File: src/rtl/replay_controller_if.sv
// rtl/replay_controller_if.sv - TLP transmit, DLLP receive and replay buffer signals of the replay controller
interface replay_controller_if;
  logic        tlp_sent;
  logic        dllp_valid;
  logic        dllp_nak;
  logic [11:0] dllp_seq;
  logic        replay_done;
  logic        retrain_done;
  logic [11:0] next_seq;
  logic [11:0] ackd_seq;
  logic [11:0] outstanding;
  logic        purge_valid;
  logic [11:0] purge_seq;
  logic        replay_req;
  logic        tx_block;
  logic        link_retrain;
  logic        dllp_err;

  modport slave (
    input  tlp_sent, dllp_valid, dllp_nak, dllp_seq, replay_done, retrain_done,
    output next_seq, ackd_seq, outstanding, purge_valid, purge_seq,
           replay_req, tx_block, link_retrain, dllp_err
  );

  modport master (
    output tlp_sent, dllp_valid, dllp_nak, dllp_seq, replay_done, retrain_done,
    input  next_seq, ackd_seq, outstanding, purge_valid, purge_seq,
           replay_req, tx_block, link_retrain, dllp_err
  );
endinterface

File: src/rtl/replay_controller.sv
// rtl/replay_controller.sv - data link layer replay sequencing: sequence numbers, ACK/NAK purge, replay timer, retrain escalation
module replay_controller #(
  parameter int TIMEOUT         = 1024,
  parameter int MAX_OUTSTANDING = 1024
) (
  input  logic clk,
  input  logic reset,
  replay_controller_if.slave bus
);

  typedef enum logic [1:0] {S_IDLE, S_RUN, S_REPLAY, S_RETRAIN} state_t;

  state_t      r_state, w_state_n;
  logic [11:0] r_next_seq, r_ackd_seq, r_outstanding, r_purge_seq;
  logic [15:0] r_timer, w_timer_n;
  logic        r_timer_run, w_timer_run_n;
  logic [1:0]  r_replay_num, w_rnum_n, w_rnum_base;
  logic        r_purge_valid, r_replay_req, r_tx_block, r_link_retrain, r_dllp_err;

  logic        w_tlp_acc, w_fwd, w_dup, w_err, w_nak_hit, w_expire, w_trig;
  logic [11:0] w_d, w_next_seq_n, w_ackd_n, w_out_n;

  // DLLP offset is judged against the pre-update pointers, even when a TLP is sent the same cycle
  assign w_tlp_acc    = bus.tlp_sent && !r_tx_block;
  assign w_d          = bus.dllp_seq - r_ackd_seq;
  assign w_dup        = bus.dllp_valid && (w_d == 12'd0);
  assign w_fwd        = bus.dllp_valid && (w_d != 12'd0) && (w_d <= r_outstanding);
  assign w_err        = bus.dllp_valid && (w_d > r_outstanding);
  assign w_nak_hit    = bus.dllp_nak && (w_dup || w_fwd);
  assign w_next_seq_n = r_next_seq + {11'd0, w_tlp_acc};
  assign w_ackd_n     = w_fwd ? bus.dllp_seq : r_ackd_seq;
  assign w_out_n      = w_next_seq_n - w_ackd_n - 12'd1;
  assign w_expire     = r_timer_run && (r_timer == 16'(TIMEOUT - 1));
  assign w_rnum_base  = w_fwd ? 2'd0 : r_replay_num;
  assign w_trig       = (w_expire || w_nak_hit) && (w_out_n != 12'd0);

  always_comb begin
    w_state_n = r_state;
    w_rnum_n  = w_rnum_base;
    case (r_state)
      S_IDLE: if (w_out_n != 12'd0) w_state_n = S_RUN;
      S_RUN: begin
        if (w_trig) begin
          if (w_rnum_base < 2'd3) begin
            w_rnum_n  = w_rnum_base + 2'd1;
            w_state_n = S_REPLAY;
          end else begin
            w_rnum_n  = 2'd0;
            w_state_n = S_RETRAIN;
          end
        end else if (w_out_n == 12'd0) begin
          w_state_n = S_IDLE;
        end
      end
      S_REPLAY:  if (bus.replay_done) w_state_n = (w_out_n == 12'd0) ? S_IDLE : S_RUN;
      S_RETRAIN: if (bus.retrain_done) w_state_n = S_REPLAY;
      default:   w_state_n = S_IDLE;
    endcase
  end

  // Timer runs only in RUN; any ACK progress or replay completion restarts it from zero
  always_comb begin
    w_timer_n     = r_timer;
    w_timer_run_n = r_timer_run;
    if (w_state_n == S_REPLAY || w_state_n == S_RETRAIN) begin
      w_timer_n     = 16'd0;
      w_timer_run_n = 1'b0;
    end else if (r_state == S_REPLAY) begin
      w_timer_n     = 16'd0;
      w_timer_run_n = (w_state_n == S_RUN);
    end else if (w_out_n == 12'd0) begin
      w_timer_n     = 16'd0;
      w_timer_run_n = 1'b0;
    end else if (w_fwd || (w_tlp_acc && !r_timer_run)) begin
      w_timer_n     = 16'd0;
      w_timer_run_n = 1'b1;
    end else if (r_timer_run) begin
      w_timer_n     = r_timer + 16'd1;
    end
  end

  always_ff @(posedge clk) begin
    if (reset) begin
      r_state        <= S_IDLE;
      r_next_seq     <= 12'd0;
      r_ackd_seq     <= 12'd4095;
      r_outstanding  <= 12'd0;
      r_timer        <= 16'd0;
      r_timer_run    <= 1'b0;
      r_replay_num   <= 2'd0;
      r_purge_valid  <= 1'b0;
      r_purge_seq    <= 12'd0;
      r_replay_req   <= 1'b0;
      r_tx_block     <= 1'b0;
      r_link_retrain <= 1'b0;
      r_dllp_err     <= 1'b0;
    end else begin
      r_state        <= w_state_n;
      r_next_seq     <= w_next_seq_n;
      r_ackd_seq     <= w_ackd_n;
      r_outstanding  <= w_out_n;
      r_timer        <= w_timer_n;
      r_timer_run    <= w_timer_run_n;
      r_replay_num   <= w_rnum_n;
      r_purge_valid  <= w_fwd;
      if (w_fwd) r_purge_seq <= bus.dllp_seq;
      r_replay_req   <= (w_state_n == S_REPLAY);
      r_link_retrain <= (w_state_n == S_RETRAIN);
      r_tx_block     <= (w_state_n == S_REPLAY) || (w_state_n == S_RETRAIN) ||
                        (w_out_n == 12'(MAX_OUTSTANDING));
      r_dllp_err     <= w_err;
    end
  end

  assign bus.next_seq     = r_next_seq;
  assign bus.ackd_seq     = r_ackd_seq;
  assign bus.outstanding  = r_outstanding;
  assign bus.purge_valid  = r_purge_valid;
  assign bus.purge_seq    = r_purge_seq;
  assign bus.replay_req   = r_replay_req;
  assign bus.tx_block     = r_tx_block;
  assign bus.link_retrain = r_link_retrain;
  assign bus.dllp_err     = r_dllp_err;

endmodule

File: src/flat_wrapper.sv
// flat-port wrapper written by rule: the top's interface ports become plain ports
module replay_controller_flat 
#(
  parameter int TIMEOUT         = 1024,
  parameter int MAX_OUTSTANDING = 1024
)
  (clk, reset, bus_tlp_sent, bus_dllp_valid, bus_dllp_nak, bus_dllp_seq, bus_replay_done, bus_retrain_done, bus_next_seq, bus_ackd_seq, bus_outstanding, bus_purge_valid, bus_purge_seq, bus_replay_req, bus_tx_block, bus_link_retrain, bus_dllp_err);
  replay_controller_if bus_i ();
  input  logic clk;
  input  logic reset;
  input wire logic [$bits(bus_i.tlp_sent)-1:0] bus_tlp_sent;
  input wire logic [$bits(bus_i.dllp_valid)-1:0] bus_dllp_valid;
  input wire logic [$bits(bus_i.dllp_nak)-1:0] bus_dllp_nak;
  input wire logic [$bits(bus_i.dllp_seq)-1:0] bus_dllp_seq;
  input wire logic [$bits(bus_i.replay_done)-1:0] bus_replay_done;
  input wire logic [$bits(bus_i.retrain_done)-1:0] bus_retrain_done;
  output wire logic [$bits(bus_i.next_seq)-1:0] bus_next_seq;
  output wire logic [$bits(bus_i.ackd_seq)-1:0] bus_ackd_seq;
  output wire logic [$bits(bus_i.outstanding)-1:0] bus_outstanding;
  output wire logic [$bits(bus_i.purge_valid)-1:0] bus_purge_valid;
  output wire logic [$bits(bus_i.purge_seq)-1:0] bus_purge_seq;
  output wire logic [$bits(bus_i.replay_req)-1:0] bus_replay_req;
  output wire logic [$bits(bus_i.tx_block)-1:0] bus_tx_block;
  output wire logic [$bits(bus_i.link_retrain)-1:0] bus_link_retrain;
  output wire logic [$bits(bus_i.dllp_err)-1:0] bus_dllp_err;
  assign bus_i.tlp_sent = bus_tlp_sent;
  assign bus_i.dllp_valid = bus_dllp_valid;
  assign bus_i.dllp_nak = bus_dllp_nak;
  assign bus_i.dllp_seq = bus_dllp_seq;
  assign bus_i.replay_done = bus_replay_done;
  assign bus_i.retrain_done = bus_retrain_done;
  assign bus_next_seq = bus_i.next_seq;
  assign bus_ackd_seq = bus_i.ackd_seq;
  assign bus_outstanding = bus_i.outstanding;
  assign bus_purge_valid = bus_i.purge_valid;
  assign bus_purge_seq = bus_i.purge_seq;
  assign bus_replay_req = bus_i.replay_req;
  assign bus_tx_block = bus_i.tx_block;
  assign bus_link_retrain = bus_i.link_retrain;
  assign bus_dllp_err = bus_i.dllp_err;
  replay_controller #(.TIMEOUT(TIMEOUT), .MAX_OUTSTANDING(MAX_OUTSTANDING)) u_core (.clk(clk), .reset(reset), .bus(bus_i));
endmodule
File: config.mk
export PLATFORM = ihp-sg13g2
export DESIGN_NAME = replay_controller_flat
export DESIGN_NICKNAME = d
export VERILOG_FILES = /design/src/rtl/replay_controller_if.sv /design/src/rtl/replay_controller.sv /design/src/flat_wrapper.sv
export SDC_FILE = /design/constraint.sdc
export NUM_CORES = 1
export LEC_CHECK = 0
export ABC_AREA = 1
export BUFFER_PORTS_ARGS = -buffer_cell sg13g2_buf_4
export CORE_MARGIN = 18
export CORE_UTILIZATION = 53
export CTS_BUF_LIST = sg13g2_buf_2
export DETAILED_ROUTE_END_ITERATION = 8
export GPL_ROUTABILITY_DRIVEN = 0
export PLACE_DENSITY = 0.79
export SLEW_MARGIN = 20
export SYNTH_ARGS = -nofsm -noshare
export SYNTH_HDL_FRONTEND = slang
export SYNTH_SLANG_ARGS = --single-unit
File: constraint.sdc
create_clock -name clk -period 3.1 [get_ports clk]
set_input_delay 0.155 -clock clk [delete_from_list [all_inputs] [get_ports clk]]
set_output_delay 0.155 -clock clk [all_outputs]
set_load 0.05 [all_outputs]
==> impl_results.md, run 1 <==
* Status: finished, violations left
* Failing checks: fanout limit, setup timing
* Crit share post-route at 1.20
* Setup violators final at 26
* Dpl hpwl at 13.8 mm
* Fin Hold WS at 0.0934 ns
* Commonest non-fill, non-tap cell in the layout: buf_1
* Initial antenna violation count at 0
* Highest achievable clock rate at 0.268 GHz
* Metal4 usage at 0
* Fin util at 0.759
* # nets final at 922
* Area of the multi-input gates at 4150 µm²
* Final Hold Fails at 0
* Critical Path AT at 3.91 ns
* CTS tree: done
* DRT iter0 DRCs at 298
* CORE AREA at 15,000 µm²
* Register Area at 3630 µm²
* Seq cells post-synth at 74
* Die Wd at 161 µm
* I/O Pins at 72
* DR WL/cell at 20.0 µm
* Clock power share at 0.201
* Worst-margin pin slew at 0.224 ns
* Critical-path top delay cell: dfrbpq_2
* Critical path peak fanout at 7
* Clk Latency, worst-skew pair at 0.33 ns
* WL final at 18.3 mm
* Wire length on Metal2 at 10.2 mm
* WL Metal3 at 7.04 mm
* CTS clk-pin slew, worst paths at 0.07 ns
* GR Util Metal3 at 0.137
* Post-Synthesis Cells at 592
* Syn Std Cell Area at 8240 µm²
* Crit path top cell by count: nand2_2
* Largest net degree at the start of global routing at 17
* DR vias/cell at 5.14
* Max-fanout violation count at 1
* Fin Setup TNS at -13.88 ns
* Top delay family on crit path: simple AND/OR/NAND/NOR gates
* Finished Cell Area at 11,400 µm²
* Area grow syn2layout at 38.5%
* Peak supply drop at 4.91 mV
* Total die area at 25,800 µm²
* Clk sink count at 74
* Avg Cell Area, Syn at 13.9 µm²
* GRT Overall Usage at 0.0959
* Reg power frac at 0.676
* First-pass iteration count of the detailed router at 4
* Placed cell areas at 10,600 µm²
* Grt ovf at 0
* YS warnings at 1
* Residual DRC at 0
* P_sw at 359 µW
* Buffers on Ports at 71
* ANT nets after route at 0
* Gr busiest metal: Metal2
* H-Tree Depth at 4
* Cell Rows at 32
* Die Y at 161 µm
* Crit-path max cell delay at 0.22 ns
* Ant diodes at 0
* CP startpoint kind: flop
* Share of cells above drive strength 1 at 0.221
* Worst clock skew at 0.0170 ns
* RSZ-0062 raised after global routing: yes
* Setup CP Type: reg -> reg
* Total number of vias at 4,699
* Metal2 usage at 0.262
* Sequential share of the synthesized area at 0.440
* Internal power component at 1530 µW
* Root buf cell: buf_2
* Worst EP required at 3.28 ns
* Worst hold path type: in -> reg
* Combinational share of power at 0.123
* Leak at 0.303 µW
* Max-cap check violation count at 0
* Metal4 wire length at 951 µm
* Total power draw at 1890 µW
* Synth unique cells at 30
* CTS buffer count at 17
* Max Slew Vio Count at 0
* Most frequent cells in the layout: buf_1, nand2_1, inv_1, tiehi, buf_4
* Net Sw Frac at 0.189
* Vias in the first global route at 4,567
* Filler cells at 675
* Setup crit end kind: flop
* Final Critical Period at 3.73 ns
* Slew HR at 0.911
* First-pass GRT wire length at 28.6 mm
* Worst Path Buf+Inv at 7
* Pwr dens at 166 nW/µm²
* Longest Clk Path Bufs at 2
* Starting Density at 0.548
* N_taps at 0
* Worst Slack Setup Final at -0.629 ns
worst register-to-register path, delay by kind of cell (launching register included):
family	cells	stage delay (ns)
xor gates and xnor gates	1	0.10
and+or+nand+nor	32	2.37
DFF	1	0.22
buffers and inverters	7	0.65
AOI/OAI and AO/OA	2	0.24
repair_timing:
action                     CTS  global route
setup endpoints to repair   26            31
resized for setup           32            31
setup buffers               32            15
hold endpoints to repair     5             3
hold buffers                 1             2
pin swaps                   27            25
synthesized netlist by cell type (all sizes together):
master / count / area share
nand2b: 34 / 0.037
inv: 76 / 0.052
a22oi: 6 / 0.0079
buf: 15 / 0.025
nand3: 39 / 0.043
o21ai: 11 / 0.012
nor2: 62 / 0.056
and3: 1 / 0.0015
nor2b: 16 / 0.018
and2: 12 / 0.013
nor4: 2 / 0.0026
a21oi: 30 / 0.034
a21o: 2 / 0.0031
nand2: 133 / 0.13
xnor2: 39 / 0.069
or2: 2 / 0.0022
nor3: 23 / 0.034
xor2: 9 / 0.016
nand4: 5 / 0.0066
tiehi: 1 / 0.00088
dfrbpq: 74 / 0.44
flip-flops by register name, summed over array words and instances (netlist names):
signal	cells
u_core.bus.dllp_err	1
u_core.r_replay_num	2
u_core.r_timer_run	1
u_core.bus.purge_seq	12
u_core.bus.link_retrain	1
u_core.bus.tx_block	1
u_core.bus.next_seq	12
u_core.r_state	2
u_core.bus.ackd_seq	12
u_core.bus.replay_req	1
u_core.bus.purge_valid	1
u_core.r_timer	16
u_core.bus.outstanding	12
power groups by stage:
stage / Clock, µW / Sequential (µW) / Combinational, µW
floorplan: 0 / 1310 / 110
global placement: 0 / 1300 / 174
detailed placement: 0 / 1300 / 179
CTS: 390 / 1280 / 213
global route: 436 / 1280 / 253
finish: 380 / 1280 / 233
through the flow:
stage / setup WS (ns) / std cells
2_1_floorplan: -0.0518 / 665
3_3_place_gp: -0.460 / 844
3_5_place_dp: -0.724 / 844
4_1_cts: -0.452 / 904
5_1_grt: -0.933 / 914
6_report: -0.629 / 914
per-layer routing:
layer	up-vias	share of wire
Metal2	2090	0.56
Metal1	2458	-
Metal4	8	0.052
Metal3	143	0.39
Metal5	-	0.0052
cell families (layout without fill, tap and decap cells):
group                  count (synthesis)  in the layout  share of synthesized area
AND/OR/NAND/NOR                      329            329                      0.341
buffers and inverters                 91            340                     0.0770
flip-flops                            74             74                      0.440
AO/OA/AOI/OAI                         49             49                     0.0568
XOR/XNOR                              48             48                     0.0845
other                                  1             74                   0.000880
final timing paths:
check,startpoint,depth (start not counted),slack [ns],end
worst max register to register,u_core.bus.ackd_seq[1]$_SDFF_PP1_,42,-0.63,u_core.r_timer[2]$_SDFFE_PP0P_
worst max-delay path,u_core.bus.ackd_seq[1]$_SDFF_PP1_,42,-0.63,u_core.r_timer[2]$_SDFFE_PP0P_
worst min register to register,u_core.bus.purge_seq[6]$_SDFFE_PP0P_,2,0.32,u_core.bus.purge_seq[6]$_SDFFE_PP0P_
worst min-delay path,bus_dllp_seq[9],4,0.09,u_core.bus.purge_seq[9]$_SDFFE_PP0P_
cell type report:
type / instances / share of cell area
clock buffer: 24 / 0.0191
timing repair buffer: 234 / 0.212
clock inverter: 6 / 0.00286
multi-input combinational: 426 / 0.363
inverter: 76 / 0.0377
sequential: 74 / 0.318
tie: 74 / 0.0470
Note: power is estimated with default switching activity, not from simulation.
==> run 2, diff against run 1 <==
--- a/config.mk
+++ b/config.mk
@@ -13,7 +13,8 @@
 export DETAILED_ROUTE_END_ITERATION = 8
 export GPL_ROUTABILITY_DRIVEN = 0
 export PLACE_DENSITY = 0.79
-export SLEW_MARGIN = 20
+export SKIP_LAST_GASP = 1
+export SLEW_MARGIN = 15
 export SYNTH_ARGS = -nofsm -noshare
 export SYNTH_HDL_FRONTEND = slang
 export SYNTH_SLANG_ARGS = --single-unit
==> run 2 against run 1 <==
The run still ends with fanout limit, setup timing unresolved. Setup slack gained 0.035 ns. Power is essentially flat. Flip-flop and latch count is the same. Clock power is essentially flat. Sequential power is essentially flat. Register-to-register slack gained 0.03 ns. Clock-buffer cell count is the same. Design area shrank 0.14%. Cell count shrank 0.11%. Global-route usage is essentially flat. Utilization shrank 0.11 points. Clock skew grew 0.0020 ns. Critical endpoint unchanged.
==> impl_results.md, run 2 (synthesis results as in run 1) <==
* Fin Hold WS at 0.0809 ns (-0.0125 ns)
* Root buf cell: buf_2
* # nets final at 921 (-0.11%)
* Max Used Layer: Metal4
* Dpl hpwl at 13.8 mm (unchanged)
* Metal4 wire length at 886 µm (-6.8%)
* CORE AREA at 15,000 µm² (unchanged)
* Clk Latency, worst-skew pair at 0.34 ns (about the same)
* Total number of vias at 4,673 (-0.55%)
* Worst clock skew at 0.0191 ns (+0.00204 ns)
* I/O Pins at 72 (unchanged)
* GRT Overall Usage at 0.0958 (about the same)
* Most frequent cells in the layout: buf_1, nand2_1, inv_1, buf_4, tiehi
* Starting Density at 0.548 (unchanged)
* DR vias/cell at 5.12 (-0.44%)
* Grt ovf at 0 (unchanged)
* CTS clk-pin slew, worst paths at 0.07 ns (about the same)
* Setup CP Type: reg -> reg
* Worst Reg-to-Reg Cells at 42 (unchanged)
* Longest Clk Path Bufs at 2 (unchanged)
* RSZ-0062 raised after global routing: yes
* Register Area at 3630 µm² (unchanged)
* Cell Rows at 32 (unchanged)
* Max-cap check violation count at 0 (unchanged)
* Worst hold path type: in -> reg
* Wire length on Metal2 at 10.2 mm (-0.37%)
* Leak at 0.303 µW (+0.10%)
* Die Y at 161 µm (unchanged)
* CTS tree: done
* Largest net degree at the start of global routing at 17 (unchanged)
* Clk sink count at 74 (unchanged)
* Slew HR at 0.909 (-0.00182)
* Critical path peak fanout at 7 (unchanged)
* H-Tree Depth at 4 (unchanged)
* Crit-path max cell delay at 0.22 ns (about the same)
* Peak supply drop at 4.91 mV (about the same)
* Reg-to-reg setup timing slack at -0.59 ns (+0.03 ns)
* Worst EP required at 3.29 ns (about the same)
* N_taps at 0 (unchanged)
* Setup violators final at 27 (+3.8%)
* WL Metal3 at 7.11 mm (+1.1%)
* Hold Path Stages at 4 (unchanged)
* Ant diodes at 0 (unchanged)
* Hold Path End: u_core.bus.purge_seq[9]$_SDFFE_PP0P_
* DRT iter0 DRCs at 300 (+0.67%)
* Pre-CTS setup slack at -0.724 ns (unchanged)
* Non-Filler Instances at 913 (-0.11%)
* Max-fanout violation count at 1 (unchanged)
* Worst r2r dst: u_core.r_timer[2]$_SDFFE_PP0P_
* Final Critical Period at 3.69 ns (-0.0346 ns)
* Filler cells at 677 (+0.30%)
* Buffers on Ports at 71 (unchanged)
* Residual DRC at 0 (unchanged)
* Worst Slack Setup Final at -0.594 ns (+0.0346 ns)
* Top delay family on crit path: simple AND/OR/NAND/NOR gates
* Final Hold Fails at 0 (unchanged)
* Initial antenna violation count at 0 (unchanged)
* First-pass iteration count of the detailed router at 4 (unchanged)
* Vias in the first global route at 4,571 (+0.088%)
* Worst reg2reg path startpoint: u_core.bus.ackd_seq[1]$_SDFF_PP1_
* CP startpoint: u_core.bus.ackd_seq[1]$_SDFF_PP1_
* Share of cells above drive strength 1 at 0.221 (+0.000242)
* Status: finished, violations left
* Worst Path Buf+Inv at 7 (unchanged)
* Failing checks: fanout limit, setup timing
* Commonest non-fill, non-tap cell in the layout: buf_1
* ANT nets after route at 0 (unchanged)
* Critical Path AT at 3.89 ns (-0.02 ns)
* CP startpoint kind: flop
* Total die area at 25,800 µm² (unchanged)
* DR WL/cell at 19.9 µm (-0.55%)
* Critical-path top delay cell: dfrbpq_2
* Highest achievable clock rate at 0.271 GHz (+0.94%)
* Fin Setup TNS at -13.57 ns (+0.313 ns)
* CTS buffer count at 17 (unchanged)
* Area of the multi-input gates at 4150 µm² (unchanged)
* Crit share post-route at 1.19 (-0.0112)
* Max reg flops at 16 (unchanged)
* Die Wd at 161 µm (unchanged)
* Area grow syn2layout at 38.3%
* Crit path top cell by count: nand2_2
* WL final at 18.2 mm (-0.66%)
* Hold_sp: bus_dllp_seq[9]
* First-pass GRT wire length at 28.6 mm (about the same)
* Setup crit end kind: flop
* Reg with most FFs: u_core.r_timer
* Max Slew Vio Count at 0 (unchanged)
* Placed Cells incl. Taps at 844 (unchanged)
* Worst-margin pin slew at 0.228 ns (+0.00456 ns)
* Pwr dens at 166 nW/µm² (+0.15%)
## run 2: cell count changes in the layout (fill, tap and decap cells not counted), sizes merged
cell,previous run,this run
buf,255,254
## run 2: worst max path at each step
stage,slack [ns],cells past startpoint,end
floorplan,-0.05,43,u_core.r_timer[15]$_SDFFE_PP0P_
global placement,-0.46,41,u_core.r_timer[13]$_SDFFE_PP0P_
detailed placement,-0.72,41,u_core.r_timer[2]$_SDFFE_PP0P_
CTS,-0.45,40,u_core.r_timer[14]$_SDFFE_PP0P_
global route,-0.91,43,u_core.bus.link_retrain$_SDFF_PP0_
finish,-0.59,42,u_core.r_timer[2]$_SDFFE_PP0P_
## run 2: what timing repair did
item | CTS | global route
hold endpoints to repair | 5 | 3
gates resized for setup | 31 | 30
hold buffers | 1 | 2
pin swaps | 27 | 27
setup buffers | 32 | 14
endpoints found under the setup margin | 26 | 31
## run 2: where the power goes
part           internal (µW)  switching [µW]
Combinational            105             125
Clock                    155             228
Sequential              1270            6.43
Total                   1530             359
## run 2: final cells by class
class / count / area share
Inverter: 76 / 0.0377
Clock inverter: 6 / 0.00286
Multi-Input combinational cell: 426 / 0.364
Clock buffer: 24 / 0.0191
Sequential cell: 74 / 0.319
Timing Repair Buffer: 233 / 0.211
Tie cell: 74 / 0.0471
## run 2: metal layers
layer | GRT usage | vias to the layer above
Metal1 | - | 2453
Metal2 | 0.261 | 2104
Metal4 | 0 | 0
Metal5 | 0 | -
Metal3 | 0.137 | 116
## run 2: worst min-delay path, cell delays in order
cell and delay, ns:
buf_4 0.07, nand2_1 0.05, buf_1 0.07, a21oi_1 0.05
## run 2: through the flow
step,cell area (µm²),utilization,total power [µW]
floorplan,8800,-,1420
global placement,10600,0.703,1480
detailed placement,10600,0.703,1480
CTS,11200,0.745,1880
global route,11400,0.758,1960
finish,11400,0.758,1890
==> run 3, diff against run 2 <==
--- a/config.mk
+++ b/config.mk
@@ -6,13 +6,13 @@
 export NUM_CORES = 1
 export LEC_CHECK = 0
 export ABC_AREA = 1
+export ABC_CLOCK_PERIOD_IN_PS = 3100
 export BUFFER_PORTS_ARGS = -buffer_cell sg13g2_buf_4
 export CORE_MARGIN = 18
-export CORE_UTILIZATION = 53
+export CORE_UTILIZATION = 31
 export CTS_BUF_LIST = sg13g2_buf_2
 export DETAILED_ROUTE_END_ITERATION = 8
 export GPL_ROUTABILITY_DRIVEN = 0
-export PLACE_DENSITY = 0.79
 export SKIP_LAST_GASP = 1
 export SLEW_MARGIN = 15
 export SYNTH_ARGS = -nofsm -noshare
==> run 3 against run 2 <==
The run still ends with fanout limit, setup timing unresolved. Die area rose by 53%. Utilization fell by 31 points. Clock-buffer cell count fell by 7. Combinational power decreased by 8.7%. Register-to-register slack better by 0.16 ns. Sequential power about the same. Wire length is 5.4% lower. Design area up 0.84%. Global-route usage fell by 3.5 points. First-iteration DRC count shrank 20%. Power down 3.5%. Clock skew shrank 0.0023 ns. Critical endpoint is now u_core.r_timer[3]$_SDFFE_PP0P_. Largest cell class unchanged. Largest power group unchanged.
==> impl_results.md, run 3 (synthesis results as in run 1) <==
* Peak supply drop at 3.58 mV (-27%)
* H-Tree Depth at 4 (unchanged)
* WL final at 17.2 mm (-5.4%)
* Largest net degree at the start of global routing at 17 (unchanged)
* WL Metal3 at 7.39 mm (+3.9%)
* First-pass GRT wire length at 27.4 mm (-4.1%)
* Share of cells above drive strength 1 at 0.206 (-0.0152)
* CORE AREA at 25,800 µm² (+72%)
* Worst Path Buf+Inv at 7 (unchanged)
* DR WL/cell at 18.4 µm (-7.3%)
* Clk Latency, worst-skew pair at 0.34 ns (about the same)
* Setup violators final at 24 (-11%)
* Critical path peak fanout at 6 (-1)
* # nets final at 947 (+2.8%)
* Worst EP required at 3.31 ns (+0.02 ns)
* Final Hold Fails at 0 (unchanged)
* Metal4 usage at 0 (unchanged)
* Dpl hpwl at 13.4 mm (-3.1%)
* DRT iter0 DRCs at 241 (-20%)
* Setup CP Type: reg -> reg
* Buffers on Ports at 71 (unchanged)
* Highest achievable clock rate at 0.283 GHz (+4.6%)
* Failing checks: fanout limit, setup timing
* Commonest non-fill, non-tap cell in the layout: buf_1
* Longest Clk Path Bufs at 2 (unchanged)
* Filler cells at 1,645 (+140%)
* CP startpoint kind: flop
* GRT Overall Usage at 0.0607 (-0.0352)
* Area grow syn2layout at 39.5%
* Max reg flops at 16 (unchanged)
* Worst-margin pin slew at 0.210 ns (-0.0181 ns)
* CTS clk-pin slew, worst paths at 0.07 ns (about the same)
* Wire length on Metal2 at 9.39 mm (-7.5%)
* Total number of vias at 4,339 (-7.1%)
* Setup crit end kind: flop
* Cell Rows at 42 (+31%)
* Worst Slack Setup Final at -0.431 ns (+0.163 ns)
* RSZ-0062 raised after global routing: yes
* Pre-CTS setup slack at -0.556 ns (+0.167 ns)
* First-pass iteration count of the detailed router at 4 (unchanged)
* Crit path top cell by count: nand3_1
* N_taps at 0 (unchanged)
* Metal2 usage at 0.152 (-0.110)
* Vias in the first global route at 4,511 (-1.3%)
* Leak at 0.943 µW (+210%)
* Worst clock skew at 0.0168 ns (-0.00233 ns)
* Slew HR at 0.916 (+0.00724)
* Die Y at 199 µm (+24%)
* ANT nets after route at 0 (unchanged)
* Fin Hold WS at 0.0636 ns (-0.0172 ns)
* Crit-path max cell delay at 0.20 ns (-0.02 ns)
* Final Critical Period at 3.53 ns (-0.163 ns)
* Die Wd at 199 µm (+24%)
* GR Util Metal3 at 0.0969 (-0.0404)
* Top delay family on crit path: simple AND/OR/NAND/NOR gates
* Critical-path top delay cell: dfrbpq_2
* Initial antenna violation count at 0 (unchanged)
* Pwr dens at 159 nW/µm² (-4.3%)
* CTS tree: done
* Metal4 wire length at 321 µm (-64%)
* Gr busiest metal: Metal2
* I/O Pins at 72 (unchanged)
* CP startpoint: u_core.bus.ackd_seq[2]$_SDFF_PP1_
* Placed Cells incl. Taps at 856 (+1.4%)
* Worst reg2reg path startpoint: u_core.bus.ackd_seq[2]$_SDFF_PP1_
* Crit share post-route at 1.14 (-0.0525)
* Max Slew Vio Count at 0 (unchanged)
* Reg with most FFs: u_core.r_timer
* Total die area at 39,600 µm² (+53%)
* Max-fanout violation count at 1 (unchanged)
* Root buf cell: buf_2
* Starting Density at 0.319 (-0.229)
* Max-cap check violation count at 0 (unchanged)
* Ant diodes at 0 (unchanged)
* Critical Path AT at 3.74 ns (-0.15 ns)
* Worst hold path type: in -> reg
* Hold_sp: reset
* CTS buffer count at 17 (unchanged)
* Non-Filler Instances at 932 (+2.1%)
* Residual DRC at 0 (unchanged)
* Clk sink count at 74 (unchanged)
* Most frequent cells in the layout: buf_1, nand2_1, buf_4, inv_1, tiehi
* Status: finished, violations left
* DR vias/cell at 4.66 (-9.0%)
* Grt ovf at 0 (unchanged)
run 3: cell types whose count changed in the layout (fill, tap and decap cells not counted), moves of 2 or more:
| cell | previous run | this run |
|---|---|---|
| buf_1 | 137 | 164 |
| buf_2 | 35 | 26 |
| nand2_1 | 91 | 96 |
| nand2_2 | 42 | 37 |
| buf_4 | 74 | 78 |
| buf_8 | 8 | 5 |
| nor2_1 | 55 | 52 |
| nor2_2 | 7 | 10 |
| nor2b_1 | 13 | 15 |
| nor2b_2 | 3 | 1 |
run 3: path summary, 6_finish.rpt:
path,to,slack [ns],cells after the start
worst max-delay path,u_core.r_timer[3]$_SDFFE_PP0P_,-0.43,40
worst min-delay path,u_core.bus.replay_req$_SDFF_PP0_,0.06,4
worst max register to register,u_core.r_timer[3]$_SDFFE_PP0P_,-0.43,40
worst min register to register,u_core.bus.purge_seq[4]$_SDFFE_PP0P_,0.31,2
run 3: worst register-to-register path: cells and delay by family, from the launching register on:
kind	cells	stage delay, ns
AND/OR/NAND/NOR	32	2.48
buffers and inverters	7	0.58
flip-flops	1	0.20
AO/OA/AOI/OAI	1	0.15
run 3: metrics by stage:
step / power [µW] / utilization / TNS (ns) / instance area (µm²)
after floorplan: 1420 / - / -0.517 / 8800
after CTS: 1830 / 0.439 / -8.33 / 11300
after global placement: 1490 / 0.414 / -9.94 / 10700
after global routing: 1910 / 0.445 / -19.10 / 11500
after detailed placement: 1490 / 0.414 / -11.65 / 10700
final: 1830 / 0.445 / -9.03 / 11500
run 3: what timing repair did:
action / 4_1_cts / 5_1_grt
hold endpoints to repair: 2 / 2
endpoints found under the setup margin: 26 / 29
setup buffers: 46 / 17
cloned: 0 / 0
pin swaps: 20 / 23
hold buffers: 2 / 1
resized for setup: 22 / 21
run 3: area by class of cell:
cell class                 count  area [µm²]  share of cell area
clock buffer                  17         154              0.0134
clock inverter                 6        32.7             0.00284
inverter                      76         430              0.0374
multi-input combinational    426        4140               0.360
sequential                    74        3630               0.316
tie                           74         537              0.0467
timing repair buffer         259        2570               0.224
run 3: where the power goes:
group          switching (µW)  internal (µW)  total (µW)
Sequential               6.82           1270        1280
Combinational             116           95.5         211
Clock                     221            113         335
run 3: routing by layer:
layer,up-vias,share of wire
Metal5,-,0.0037
Metal2,1785,0.55
Metal4,4,0.019
Metal1,2502,-
Metal3,48,0.43
